<file path="src/rtl/multicycle_controller_pkg.sv">
// Shared constants for the multi-cycle R/I/J control path.
// Contents: opcode/funct encodings, ALU_OP codes, mux select encodings,
// FSM state encoding and the instruction-class enum produced by the decoder.
package multicycle_controller_pkg;

  // Opcodes (IR[31:26])
  localparam logic [5:0] OP_RTYPE = 6'b000000;
  localparam logic [5:0] OP_J     = 6'b000010;
  localparam logic [5:0] OP_JAL   = 6'b000011;
  localparam logic [5:0] OP_BEQ   = 6'b000100;
  localparam logic [5:0] OP_BNE   = 6'b000101;
  localparam logic [5:0] OP_ADDI  = 6'b001000;
  localparam logic [5:0] OP_SLTIU = 6'b001011;
  localparam logic [5:0] OP_ANDI  = 6'b001100;
  localparam logic [5:0] OP_ORI   = 6'b001101;
  localparam logic [5:0] OP_XORI  = 6'b001110;
  localparam logic [5:0] OP_LW    = 6'b100011;
  localparam logic [5:0] OP_SW    = 6'b101011;

  // R-type funct codes (IR[5:0]); and/or/xor/nor share the 1001xx group
  localparam logic [5:0] F_ADD    = 6'b100000;
  localparam logic [5:0] F_SUB    = 6'b100010;
  localparam logic [5:0] F_SLTU   = 6'b101011;
  localparam logic [5:0] F_SLLV   = 6'b000100;
  localparam logic [5:0] F_JR     = 6'b001000;
  localparam logic [3:0] F_LOGIC_HI = 4'b1001;

  // ALU operation codes
  localparam logic [2:0] ALU_AND  = 3'b000;
  localparam logic [2:0] ALU_OR   = 3'b001;
  localparam logic [2:0] ALU_XOR  = 3'b010;
  localparam logic [2:0] ALU_ADD  = 3'b100;
  localparam logic [2:0] ALU_SUB  = 3'b101;
  localparam logic [2:0] ALU_SLTU = 3'b110;
  localparam logic [2:0] ALU_SLLV = 3'b111;

  // PC mux
  localparam logic [1:0] PC_S_INC  = 2'b00;
  localparam logic [1:0] PC_S_RS   = 2'b01;
  localparam logic [1:0] PC_S_BR   = 2'b10;
  localparam logic [1:0] PC_S_JUMP = 2'b11;

  // Destination register mux
  localparam logic [1:0] WRS_RD = 2'b00;
  localparam logic [1:0] WRS_RT = 2'b01;
  localparam logic [1:0] WRS_RA = 2'b10;

  // Write-data mux
  localparam logic [1:0] WDS_ALU = 2'b00;
  localparam logic [1:0] WDS_MEM = 2'b01;
  localparam logic [1:0] WDS_PC4 = 2'b10;

  // FSM state encoding
  localparam logic [2:0] ST_FETCH  = 3'd0;
  localparam logic [2:0] ST_DECODE = 3'd1;
  localparam logic [2:0] ST_EXEC   = 3'd2;
  localparam logic [2:0] ST_MEM    = 3'd3;
  localparam logic [2:0] ST_WB     = 3'd4;
  localparam logic [2:0] ST_ERR    = 3'd5;

  typedef enum logic [3:0] {
    CLS_R,     // R-type ALU op
    CLS_RJR,   // jr
    CLS_IALU,  // immediate ALU op
    CLS_LW,
    CLS_SW,
    CLS_BR,    // beq / bne
    CLS_J,
    CLS_JAL,
    CLS_ILL    // unknown opcode / funct
  } instr_class_e;

endpackage

</file>
<file path="src/rtl/multicycle_controller_if.sv">
// Control bus between the multi-cycle controller and its datapath/memory.
// master: the controller (drives control word, memory request).
// slave : datapath/memory side (drives IR fields, ZF, mem_ready).
// Signals: opcode, funct, ZF, mem_ready (datapath -> controller);
//          mem_req, MemWrite, IR_we, PC_we, PC_s, w_r_s, w_r_data_s, imm_s,
//          rt_imm_s, ALU_OP, WriteReg, instr_done, illegal, mem_err (controller -> datapath).
interface multicycle_controller_if #(
  parameter int ALU_OP_W = 3
);
  logic [5:0]          opcode;
  logic [5:0]          funct;
  logic                ZF;
  logic                mem_ready;
  logic                mem_req;
  logic                MemWrite;
  logic                IR_we;
  logic                PC_we;
  logic [1:0]          PC_s;
  logic [1:0]          w_r_s;
  logic [1:0]          w_r_data_s;
  logic                imm_s;
  logic                rt_imm_s;
  logic [ALU_OP_W-1:0] ALU_OP;
  logic                WriteReg;
  logic                instr_done;
  logic                illegal;
  logic                mem_err;

  modport master (
    input  opcode, funct, ZF, mem_ready,
    output mem_req, MemWrite, IR_we, PC_we, PC_s, w_r_s, w_r_data_s,
           imm_s, rt_imm_s, ALU_OP, WriteReg, instr_done, illegal, mem_err
  );

  modport slave (
    output opcode, funct, ZF, mem_ready,
    input  mem_req, MemWrite, IR_we, PC_we, PC_s, w_r_s, w_r_data_s,
           imm_s, rt_imm_s, ALU_OP, WriteReg, instr_done, illegal, mem_err
  );
endinterface

</file>
<file path="src/rtl/multicycle_controller_decode.sv">
// Instruction decoder (ctrl_decode) for the multi-cycle controller. Purely combinational.
// Ports:
//   opcode, funct : IR fields
//   cls           : instruction class
//   alu_op        : 3-bit ALU operation for the EXEC/MEM phases
//   imm_s         : 1 = sign-extend immediate
// JAL_EN = 0 makes jal decode as illegal.
module multicycle_controller_decode
  import multicycle_controller_pkg::*;
#(
  parameter int JAL_EN = 1
) (
  input  logic [5:0]   opcode,
  input  logic [5:0]   funct,
  output instr_class_e cls,
  output logic [2:0]   alu_op,
  output logic         imm_s
);

  always_comb begin
    cls    = CLS_ILL;
    alu_op = ALU_AND;
    imm_s  = 1'b0;
    case (opcode)
      OP_RTYPE: begin
        if (funct == F_ADD) begin
          cls    = CLS_R;
          alu_op = ALU_ADD;
        end else if (funct == F_SUB) begin
          cls    = CLS_R;
          alu_op = ALU_SUB;
        end else if (funct[5:2] == F_LOGIC_HI) begin
          // and/or/xor/nor map straight onto ALU codes 000..011
          cls    = CLS_R;
          alu_op = {1'b0, funct[1:0]};
        end else if (funct == F_SLTU) begin
          cls    = CLS_R;
          alu_op = ALU_SLTU;
        end else if (funct == F_SLLV) begin
          cls    = CLS_R;
          alu_op = ALU_SLLV;
        end else if (funct == F_JR) begin
          cls    = CLS_RJR;
        end
      end
      OP_LW: begin
        cls    = CLS_LW;
        alu_op = ALU_ADD;
        imm_s  = 1'b1;
      end
      OP_SW: begin
        cls    = CLS_SW;
        alu_op = ALU_ADD;
        imm_s  = 1'b1;
      end
      OP_BEQ, OP_BNE: begin
        cls    = CLS_BR;
        alu_op = ALU_SUB;
      end
      OP_J:   cls = CLS_J;
      OP_JAL: cls = (JAL_EN != 0) ? CLS_JAL : CLS_ILL;
      OP_ADDI: begin
        cls    = CLS_IALU;
        alu_op = ALU_ADD;
        imm_s  = 1'b1;
      end
      OP_ANDI: begin
        cls    = CLS_IALU;
        alu_op = ALU_AND;
      end
      OP_ORI: begin
        cls    = CLS_IALU;
        alu_op = ALU_OR;
      end
      OP_XORI: begin
        cls    = CLS_IALU;
        alu_op = ALU_XOR;
      end
      OP_SLTIU: begin
        cls    = CLS_IALU;
        alu_op = ALU_SLTU;
        imm_s  = 1'b1;
      end
      default: cls = CLS_ILL;
    endcase
  end

endmodule

</file>
<file path="src/rtl/multicycle_controller.sv">
// Multi-cycle control FSM for the R/I/J CPU.
// Sequences each instruction through FETCH/DECODE/EXEC/MEM/WB, issues the control word
// per state and handshakes with a wait-state memory via mem_req/mem_ready.
// Ports:
//   clk : system clock, rising edge
//   rst : asynchronous active-high reset; forces every output to 0 while high
//   bus : controller side of multicycle_controller_if (IR fields, ZF, memory handshake,
//         control word, instr_done/illegal/mem_err status)
//
// state  | meaning
// FETCH  | read instruction; IR/PC load on mem_ready
// DECODE | jumps complete here, illegal instructions flagged
// EXEC   | ALU controls valid; branches and jr complete
// MEM    | lw/sw data access; sw completes on mem_ready
// WB     | register-file write
// ERR    | memory timeout; terminal until rst, only mem_err high
module multicycle_controller #(
  parameter int ALU_OP_W    = 3,
  parameter int MEM_TIMEOUT = 0,
  parameter int JAL_EN      = 1
) (
  input logic                     clk,
  input logic                     rst,
  multicycle_controller_if.master bus
);
  import multicycle_controller_pkg::*;

  localparam int CNT_W = (MEM_TIMEOUT < 2) ? 1 : $clog2(MEM_TIMEOUT + 1);

  logic [2:0]       state_q, state_d;
  logic [CNT_W-1:0] cnt_q, cnt_d;

  instr_class_e cls;
  logic [2:0]   dec_alu_op;
  logic         dec_imm_s;

  logic       mem_req_c, mem_write_c, ir_we_c, pc_we_c;
  logic [1:0] pc_s_c, w_r_s_c, w_r_data_s_c;
  logic       imm_s_c, rt_imm_s_c;
  logic [2:0] alu_op_c;
  logic       write_reg_c, instr_done_c, illegal_c;
  logic       waiting;

  multicycle_controller_decode #(.JAL_EN(JAL_EN)) u_decode (
    .opcode (bus.opcode),
    .funct  (bus.funct),
    .cls    (cls),
    .alu_op (dec_alu_op),
    .imm_s  (dec_imm_s)
  );

  always_comb begin
    state_d      = state_q;
    cnt_d        = cnt_q;
    mem_req_c    = 1'b0;
    mem_write_c  = 1'b0;
    ir_we_c      = 1'b0;
    pc_we_c      = 1'b0;
    pc_s_c       = PC_S_INC;
    w_r_s_c      = WRS_RD;
    w_r_data_s_c = WDS_ALU;
    imm_s_c      = 1'b0;
    rt_imm_s_c   = 1'b0;
    alu_op_c     = ALU_AND;
    write_reg_c  = 1'b0;
    instr_done_c = 1'b0;
    illegal_c    = 1'b0;
    waiting      = 1'b0;

    case (state_q)
      ST_FETCH: begin
        mem_req_c = 1'b1;
        if (bus.mem_ready) begin
          ir_we_c = 1'b1;
          pc_we_c = 1'b1;
          state_d = ST_DECODE;
        end else begin
          waiting = 1'b1;
        end
      end
      ST_DECODE: begin
        case (cls)
          CLS_J: begin
            pc_we_c      = 1'b1;
            pc_s_c       = PC_S_JUMP;
            instr_done_c = 1'b1;
            state_d      = ST_FETCH;
          end
          CLS_JAL: begin
            pc_we_c      = 1'b1;
            pc_s_c       = PC_S_JUMP;
            write_reg_c  = 1'b1;
            w_r_s_c      = WRS_RA;
            w_r_data_s_c = WDS_PC4;
            instr_done_c = 1'b1;
            state_d      = ST_FETCH;
          end
          CLS_ILL: begin
            illegal_c    = 1'b1;
            instr_done_c = 1'b1;
            state_d      = ST_FETCH;
          end
          default: state_d = ST_EXEC;
        endcase
      end
      ST_EXEC: begin
        case (cls)
          CLS_R: begin
            alu_op_c = dec_alu_op;
            state_d  = ST_WB;
          end
          CLS_IALU: begin
            alu_op_c   = dec_alu_op;
            imm_s_c    = dec_imm_s;
            rt_imm_s_c = 1'b1;
            state_d    = ST_WB;
          end
          CLS_LW, CLS_SW: begin
            alu_op_c   = dec_alu_op;
            imm_s_c    = dec_imm_s;
            rt_imm_s_c = 1'b1;
            state_d    = ST_MEM;
          end
          CLS_BR: begin
            // beq takes on ZF, bne (opcode[0] = 1) on !ZF
            alu_op_c     = dec_alu_op;
            pc_s_c       = PC_S_BR;
            pc_we_c      = bus.ZF ^ bus.opcode[0];
            instr_done_c = 1'b1;
            state_d      = ST_FETCH;
          end
          CLS_RJR: begin
            pc_we_c      = 1'b1;
            pc_s_c       = PC_S_RS;
            instr_done_c = 1'b1;
            state_d      = ST_FETCH;
          end
          default: state_d = ST_FETCH;
        endcase
      end
      ST_MEM: begin
        // address controls held so the ALU keeps presenting the effective address
        mem_req_c   = 1'b1;
        mem_write_c = (cls == CLS_SW);
        alu_op_c    = dec_alu_op;
        imm_s_c     = dec_imm_s;
        rt_imm_s_c  = 1'b1;
        if (bus.mem_ready) begin
          if (cls == CLS_SW) begin
            instr_done_c = 1'b1;
            state_d      = ST_FETCH;
          end else begin
            state_d = ST_WB;
          end
        end else begin
          waiting = 1'b1;
        end
      end
      ST_WB: begin
        write_reg_c  = 1'b1;
        instr_done_c = 1'b1;
        w_r_s_c      = (cls == CLS_R) ? WRS_RD : WRS_RT;
        w_r_data_s_c = (cls == CLS_LW) ? WDS_MEM : WDS_ALU;
        state_d      = ST_FETCH;
      end
      ST_ERR: state_d = ST_ERR;
      default: state_d = ST_FETCH;
    endcase

    if (waiting && (MEM_TIMEOUT > 0)) begin
      if (int'(cnt_q) + 1 >= MEM_TIMEOUT) state_d = ST_ERR;
      else                                cnt_d   = cnt_q + 1'b1;
    end
    // every state change starts a fresh wait count
    if (state_d != state_q) cnt_d = '0;
  end

  always_ff @(posedge clk or posedge rst) begin
    if (rst) begin
      state_q <= ST_FETCH;
      cnt_q   <= '0;
    end else begin
      state_q <= state_d;
      cnt_q   <= cnt_d;
    end
  end

  // Reset gates the control word directly so an in-flight access is dropped at once.
  assign bus.mem_req    = mem_req_c & ~rst;
  assign bus.MemWrite   = mem_write_c & ~rst;
  assign bus.IR_we      = ir_we_c & ~rst;
  assign bus.PC_we      = pc_we_c & ~rst;
  assign bus.PC_s       = rst ? 2'b00 : pc_s_c;
  assign bus.w_r_s      = rst ? 2'b00 : w_r_s_c;
  assign bus.w_r_data_s = rst ? 2'b00 : w_r_data_s_c;
  assign bus.imm_s      = imm_s_c & ~rst;
  assign bus.rt_imm_s   = rt_imm_s_c & ~rst;
  assign bus.ALU_OP     = rst ? '0 : ALU_OP_W'(alu_op_c);
  assign bus.WriteReg   = write_reg_c & ~rst;
  assign bus.instr_done = instr_done_c & ~rst;
  assign bus.illegal    = illegal_c & ~rst;
  assign bus.mem_err    = (state_q == ST_ERR) & ~rst;

endmodule

</file>
<file path="src/flat_wrapper.sv">
// flat-port wrapper written by rule: the top's interface ports become plain ports
module multicycle_controller_flat import multicycle_controller_pkg::*;
#(
  parameter int ALU_OP_W    = 3,
  parameter int MEM_TIMEOUT = 0,
  parameter int JAL_EN      = 1
)
  (clk, rst, bus_opcode, bus_funct, bus_ZF, bus_mem_ready, bus_mem_req, bus_MemWrite, bus_IR_we, bus_PC_we, bus_PC_s, bus_w_r_s, bus_w_r_data_s, bus_imm_s, bus_rt_imm_s, bus_ALU_OP, bus_WriteReg, bus_instr_done, bus_illegal, bus_mem_err);
  multicycle_controller_if #(.ALU_OP_W(ALU_OP_W)) bus_i ();
  input logic clk;
  input logic rst;
  input wire logic [$bits(bus_i.opcode)-1:0] bus_opcode;
  input wire logic [$bits(bus_i.funct)-1:0] bus_funct;
  input wire logic [$bits(bus_i.ZF)-1:0] bus_ZF;
  input wire logic [$bits(bus_i.mem_ready)-1:0] bus_mem_ready;
  output wire logic [$bits(bus_i.mem_req)-1:0] bus_mem_req;
  output wire logic [$bits(bus_i.MemWrite)-1:0] bus_MemWrite;
  output wire logic [$bits(bus_i.IR_we)-1:0] bus_IR_we;
  output wire logic [$bits(bus_i.PC_we)-1:0] bus_PC_we;
  output wire logic [$bits(bus_i.PC_s)-1:0] bus_PC_s;
  output wire logic [$bits(bus_i.w_r_s)-1:0] bus_w_r_s;
  output wire logic [$bits(bus_i.w_r_data_s)-1:0] bus_w_r_data_s;
  output wire logic [$bits(bus_i.imm_s)-1:0] bus_imm_s;
  output wire logic [$bits(bus_i.rt_imm_s)-1:0] bus_rt_imm_s;
  output wire logic [$bits(bus_i.ALU_OP)-1:0] bus_ALU_OP;
  output wire logic [$bits(bus_i.WriteReg)-1:0] bus_WriteReg;
  output wire logic [$bits(bus_i.instr_done)-1:0] bus_instr_done;
  output wire logic [$bits(bus_i.illegal)-1:0] bus_illegal;
  output wire logic [$bits(bus_i.mem_err)-1:0] bus_mem_err;
  assign bus_i.opcode = bus_opcode;
  assign bus_i.funct = bus_funct;
  assign bus_i.ZF = bus_ZF;
  assign bus_i.mem_ready = bus_mem_ready;
  assign bus_mem_req = bus_i.mem_req;
  assign bus_MemWrite = bus_i.MemWrite;
  assign bus_IR_we = bus_i.IR_we;
  assign bus_PC_we = bus_i.PC_we;
  assign bus_PC_s = bus_i.PC_s;
  assign bus_w_r_s = bus_i.w_r_s;
  assign bus_w_r_data_s = bus_i.w_r_data_s;
  assign bus_imm_s = bus_i.imm_s;
  assign bus_rt_imm_s = bus_i.rt_imm_s;
  assign bus_ALU_OP = bus_i.ALU_OP;
  assign bus_WriteReg = bus_i.WriteReg;
  assign bus_instr_done = bus_i.instr_done;
  assign bus_illegal = bus_i.illegal;
  assign bus_mem_err = bus_i.mem_err;
  multicycle_controller #(.ALU_OP_W(ALU_OP_W), .MEM_TIMEOUT(MEM_TIMEOUT), .JAL_EN(JAL_EN)) u_core (.clk(clk), .rst(rst), .bus(bus_i));
endmodule
</file>
<file path="config.mk">
export PLATFORM = asap7
export DESIGN_NAME = multicycle_controller_flat
export DESIGN_NICKNAME = d
export VERILOG_FILES = /design/src/rtl/multicycle_controller_pkg.sv /design/src/rtl/multicycle_controller_if.sv /design/src/rtl/multicycle_controller_decode.sv /design/src/rtl/multicycle_controller.sv /design/src/flat_wrapper.sv
export SDC_FILE = /design/constraint.sdc
export NUM_CORES = 1
export LEC_CHECK = 0
export BUFFER_PORTS_ARGS = -buffer_cell BUFx2_ASAP7_75t_R
export CAP_MARGIN = 20
export CORE_AREA = 1 1 7.9 6.1
export CORNER = TC
export CTS_CLUSTER_DIAMETER = 20
export DETAILED_ROUTE_END_ITERATION = 6
export DIE_AREA = 0 0 8.9 7.1
export GPL_TIMING_DRIVEN = 0
export HOLD_SLACK_MARGIN = 6.0
export PLACE_DENSITY = 0.76
export SLEW_MARGIN = 20
export SYNTH_ARGS = -nofsm -noshare
export SYNTH_HDL_FRONTEND = slang
export SYNTH_HIERARCHICAL = 1
export SYNTH_MINIMUM_KEEP_SIZE = 0
export SYNTH_SLANG_ARGS = --single-unit
</file>
<file path="constraint.sdc">
# times in ps, capacitances in fF
create_clock -name clk -period 370 [get_ports clk]
set_input_delay 55.5 -clock clk [delete_from_list [all_inputs] [get_ports clk]]
set_output_delay 55.5 -clock clk [all_outputs]
set_load 5 [all_outputs]
</file>
==> results of run 1 <==
==> worst paths after layout <==
path	end	slack, ps	cells past startpoint
setup / recovery	bus_ALU_OP[0]	-37	12
hold / removal	u_core/state_q[2]	68	3
setup reg to reg	u_core/state_q[0]	155	5
hold reg to reg	u_core/state_q[1]	111	2
max in group asynchronous	u_core/state_q[0]	282	3
min in group clk	u_core/state_q[0]	71	3
==> cells in the final DEF, fill, tap and decap left out, drive strengths merged, types with 6 or more instances in the layout <==
cell	n
AO21	12
AND3	20
INV	24
OA21	6
NOR2	10
OR3	9
NAND2	6
BUF	63
AND2	12
AND4	6
==> cell families after synthesis <==
group / after synthesis / share of synthesized area
buffers and inverters: 34 / 0.1555
DFF: 3 / 0.07443
AOI/OAI and AO/OA: 35 / 0.2605
adders and majority gates: 2 / 0.01718
xor gates and xnor gates: 4 / 0.04198
other: 1 / 0.002863
and+or+nand+nor: 71 / 0.4475
==> synthesized netlist by cell type, types with 2 or more instances <==
master | n | share of area
OR3x2 | 2 | 0.013
NAND2x1 | 5 | 0.029
AND3x2 | 2 | 0.013
AOI21x1 | 2 | 0.015
OA21x2 | 6 | 0.040
AND4x2 | 2 | 0.015
OA211x2 | 2 | 0.015
AO221x2 | 2 | 0.021
AND4x1 | 4 | 0.027
AND5x1 | 2 | 0.015
AND2x2 | 12 | 0.069
XNOR2x2 | 2 | 0.021
AO32x1 | 3 | 0.023
NOR2x1 | 9 | 0.052
AOI211x1 | 2 | 0.023
DFFASRHQNx1 | 3 | 0.074
MAJx2 | 2 | 0.017
OR2x2 | 2 | 0.011
OR3x1 | 7 | 0.040
BUFx2 | 3 | 0.014
OR5x1 | 2 | 0.015
BUFx6f | 4 | 0.038
INVx1 | 23 | 0.066
XOR2x2 | 2 | 0.021
AO21x1 | 12 | 0.069
AO221x1 | 2 | 0.019
AND3x1 | 17 | 0.097
==> per-stage QoR <==
step	cells	setup TNS, ps	total power (W)	area (um^2)	hold WS [ps]
final	241	-246.0	0.0001410	23.14	68.17
after global placement	219	-566.2	0.0001125	19.09	101.1
after CTS	236	-246.9	0.0001384	22.25	66.13
after detailed placement	219	-607.3	0.0001138	19.09	101.9
after floorplan	152	-99.71	0.00009713	15.78	75.56
after global routing	241	-316.9	0.0001462	23.14	69.44
==> layer usage <==
metal  vias to the layer above  global-route usage  part of all wire
M7                           -                   0                 0
M6                           0                   0                 0
M5                           0             0.01893             0.033
M4                          21             0.02583              0.13
M3                         127              0.1693              0.48
M2                         862              0.1681              0.35
M1                         637                   -                 -
==> final cells by class <==
| class | instances | area, um^2 | area share |
|---|---|---|---|
| clock buffer | 4 | 0.2916 | 0.01260 |
| tap | 36 | 1.050 | 0.04537 |
| timing repair buffer | 49 | 5.613 | 0.2426 |
| buffer | 10 | 1.458 | 0.06301 |
| tie | 3 | 0.1312 | 0.005671 |
| multi-input combinational | 112 | 12.23 | 0.5287 |
| inverter | 24 | 1.225 | 0.05293 |
| sequential | 3 | 1.137 | 0.04915 |
==> where the power goes <==
part	switching, W	internal (W)	total, W
Combinational	0.0000559	0.0000538	0.000110
Sequential	0.00000300	0.0000124	0.0000154
Clock	0.00000509	0.0000108	0.0000159
Total	0.0000640	0.0000769	0.000141
==> tightest hold or removal path: cells and delay by family <==
family / cells / cell delay [ps]
buffers and inverters: 3 / 73
==> what timing repair did <==
action / CTS / global route
setup endpoints to repair: 15 / 13
setup buffers: 13 / 5
pin swaps: 18 / 13
resized for setup: 59 / 10
==> metrics.txt, run 1 <==
GRT overflow 0; M3 WL roughly 200 um; Pwr Density 6092 nW/um^2; CTS tree built; CP top delay family simple AND/OR/NAND/NOR gates; initial core utilization 0.4584; final core utilization 0.6942; GP Congestion 0.4873; Syn. warnings 34; Post-synth ARST share 1.000; Setup WS pre-CTS -69.07 ps; fin nets roughly 220; LEAKAGE about 27 nW; Diodes inserted 0; Core Region 33.33 um^2; Netlist cell types 41; status complete, but fails checks; vias in the first global route 1,508; HPWL Detailed 304.6 um; Crit Path Category in -> out; Clock Skew 1.545 ps; wire length on M4 54 um; WL/cell approximately 1.7 um; Root Driver BUFx2; Post-Syn Instances 150; DR iter-0 viols 27; worst slew pin tran slightly above 50 ps; Hold/Removal Path Class in -> async; Final min period 406.5 ps; IO buf count 31; Peak VDD IR 0.002615 V; layout cell share with drive strength beyond 1 0.5707; die height 7.100 um; top_reg_cell synth DFFASRHQNx1; Critical Path, Cell by Cell BUFx12f -> OR2x2 -> NAND2x1 -> OAI21x1 -> OR3x1 -> AO221x2 -> INVx2 -> AND2x4 -> AND4x1 -> OR3x2 -> AND3x2 -> BUFx6f; sequential area share after synthesis 0.07443; startpoint types primary input; Setup WS post-layout -36.52 ps; RSZ-0062 raised after global routing yes; Clock Sinks 3; Die W 8.900 um; CTS clk-pin slew, worst paths roughly 10 ps; CP Launch Point bus_funct[0]; DRC 0; CP Buf/Inv Count 3; synthesized flop and latch total 3; Fin. Hold Viols 0; FF-to-FF Start u_core/state_q[1]; vias per cell 6.834; largest net degree at the start of global routing 13; Slew headroom 0.8428; Avg Synthesized Cell Area 0.1019 um^2; FP Rows 18; # hold bufs at CTS 0; Syn Std Cell Area between 15 and 20 um^2; CTS H-tree depth 1; Critical Path AT roughly 350 ps; Largest Register u_core/state_q; fillers 175; boundary pin count 35; wl on M2 149 um; Largest regs u_core/state_q: 3 flops; CP endpoint kind primary output; # setup viols final 11; clk buf depth 2; TritonCTS Buffers 3; crit path max fanout 6; Max stage delay on crit path 43 ps; max FFs per register 3; GRT Overall Usage 0.07907; fin crit share 1.099; Slew Viols, Final 0; CP required roughly 310 ps; max_cap viols 0; Peak Freq between 2 and 2.5 GHz; die area 63.19 um^2; antenna-violating nets left 0; Vias ~1,600; Routed WL 420 um; Layout area overhead 51.43%; first-pass GRT wire length 659 um; insertion delay to the later sink of the worst-skew pair roughly 34 ps; critical path's slowest cell AO221x2; failing checks negative setup slack; first drt pass iteration count 2
Power figures use the tool's default switching activity.
==> run 2, diff against run 1 <==
--- a/config.mk
+++ b/config.mk
@@ -14,7 +14,7 @@
 export DIE_AREA = 0 0 8.9 7.1
 export GPL_TIMING_DRIVEN = 0
 export HOLD_SLACK_MARGIN = 6.0
-export PLACE_DENSITY = 0.76
+export PLACE_DENSITY = 0.74
 export SLEW_MARGIN = 20
 export SYNTH_ARGS = -nofsm -noshare
 export SYNTH_HDL_FRONTEND = slang
==> run 2 against run 1 <==
Against the previous run: combinational power grew 4%; maximum frequency shrank 1.3%; sequential power is essentially flat; worst setup slack lost 5.5 ps; critical endpoint is now bus_instr_done; clock skew grew 0.27 ps; clock-buffer cell count is the same; the run still ends with negative setup slack unresolved; largest power group unchanged; register-to-register slack lost 5 ps; critical path depth is the same; clock power is essentially flat; sequential share of layout area shrank 0.20 points.
==> metrics.txt, run 2 (synthesis results as in run 1) <==
CP endpoint kind primary output; WHS 70.89 ps; Final min period 412.0 ps; largest net degree at the start of global routing 13; CP required 315 ps; RSZ-0062 raised after global routing yes; insertion delay to the later sink of the worst-skew pair 34 ps; layout cell share with drive strength beyond 1 0.5991; Layout area overhead 57.73%; initial core utilization 0.4584; die area 63.19 um^2; failing checks negative setup slack; first drt pass iteration count 4; Crit Path Category in -> out; most common library cell in the layout ignoring fill and taps BUFx3; Routed WL 482 um; TritonCTS Buffers 3; HPWL Detailed 302.6 um; Fin. Hold Viols 0; Die W around 8.9 um; Largest regs u_core/state_q: 3 flops; most frequent cells in the layout BUFx3, BUFx6f, INVx1; final core utilization 0.7231; FF-to-FF Start u_core/state_q[1]; GP Congestion between 0.4 and 0.5; Peak VDD IR 0.002868 V; IO buf count 31; wire length on M4 66 um; Pwr Density between 6000 and 7000 nW/um^2; DR iter-0 viols between 40 and 50; DRC 0; CTS tree built; WL/cell 1.944 um; startpoint types primary input; fillers around 170; clk buf depth 2; Vias 1,700; vias in the first global route ~1,500; Slew Viols, Final 0; FP Rows 18; worst slew pin tran 53.44 ps; Largest Register u_core/state_q; boundary pin count 35; GRT Overall Usage 0.08207; antenna-violating nets left 0; die height 7.100 um; crit path max fanout 6; Setup WS pre-CTS -69.44 ps; CTS clk-pin slew, worst paths 11 ps; Peak Freq 2.427 GHz; fin nets between 200 and 250; worst r2r path cells 4; status complete, but fails checks; Core Region 33.33 um^2; max_cap viols 0; Slew headroom 0.8330; GRT overflow 0; Critical R2R Capture u_core/state_q[2]; # setup viols final 13; Diodes inserted 0; CTS H-tree depth 1; Hold/Removal Path Class in -> async; fin crit share 1.114; Root Driver BUFx2; Post-DP Area 19.09 um^2; Critical Path AT 357 ps; LEAKAGE 28.64 nW; Clock Skew 1.813 ps; vias per cell 6.855; wl on M2 163 um; Clock Sinks 3; max FFs per register 3; # hold bufs at CTS 0; final instance area 24.10 um^2; first-pass GRT wire length ~680 um; Setup WS post-layout -42.00 ps; total chip power 0.0001451 W; R2R Setup Slk 149 ps; M3 WL 234 um
-- run 2: changes by cell type in the layout (fill, tap and decap cells not counted), sizes merged --
cell | before | now
BUF | 63 | 70
-- run 2: through the flow --
step | TNS [ps] | instances
2_1_floorplan | -99.71 | 152
4_1_cts | -234.3 | 241
3_5_place_dp | -615.8 | 219
3_3_place_gp | -568.1 | 219
5_1_grt | -326.6 | 248
6_report | -288.1 | 248
-- run 2: worst max path at each step --
stage | start | end | slack [ps] | cells after the start
after floorplan | bus_opcode[3] | bus_ALU_OP[1] | -19 | 10
after global placement | bus_opcode[2] | bus_ALU_OP[1] | -68 | 11
after detailed placement | bus_opcode[2] | bus_ALU_OP[1] | -69 | 11
after CTS | bus_opcode[2] | bus_ALU_OP[1] | -36 | 11
after global routing | bus_opcode[2] | bus_instr_done | -45 | 12
final | bus_opcode[2] | bus_instr_done | -42 | 12
-- run 2: area by class of cell --
cell class | instances | area (um^2) | share of cell area
Sequential cell | 3 | 1.137 | 0.04719
Clock buffer | 4 | 0.2916 | 0.01210
Tap cell | 36 | 1.050 | 0.04356
Inverter | 24 | 1.254 | 0.05203
Timing Repair Buffer | 56 | 6.430 | 0.2668
Tie cell | 3 | 0.1312 | 0.005445
Buffer | 10 | 1.385 | 0.05747
Multi-Input combinational cell | 112 | 12.42 | 0.5154
-- run 2: power breakdown --
part           internal, W  leakage, nW  switching (W)
logic            0.0000559         27.9      0.0000579
registers        0.0000124        0.460     0.00000308
clock network    0.0000108        0.273     0.00000509
-- run 2: layer usage --
metal  vias to the layer above  track usage
M7                           -            0
M6                           0            0
M2                         870       0.1790
M1                         651            -
M4                          32      0.03113
M5                           2      0.02314
M3                         145       0.1656
-- run 2: critical path, cell delays in order --
cell and delay, ps:
BUFx12f 14, OR2x2 23, OR5x1 48, NOR2x1 18, AO221x2 41, INVx2 15, AND2x4 24, BUFx6f 18
AO21x1 20, AO221x1 31, AO22x2 28, BUFx6f 20
-- run 2: timing repair --
item / 4_1_cts / 5_1_grt
endpoints found under the setup margin: 14 / 14
pin swaps: 18 / 11
resized for setup: 67 / 13
setup buffers: 18 / 8
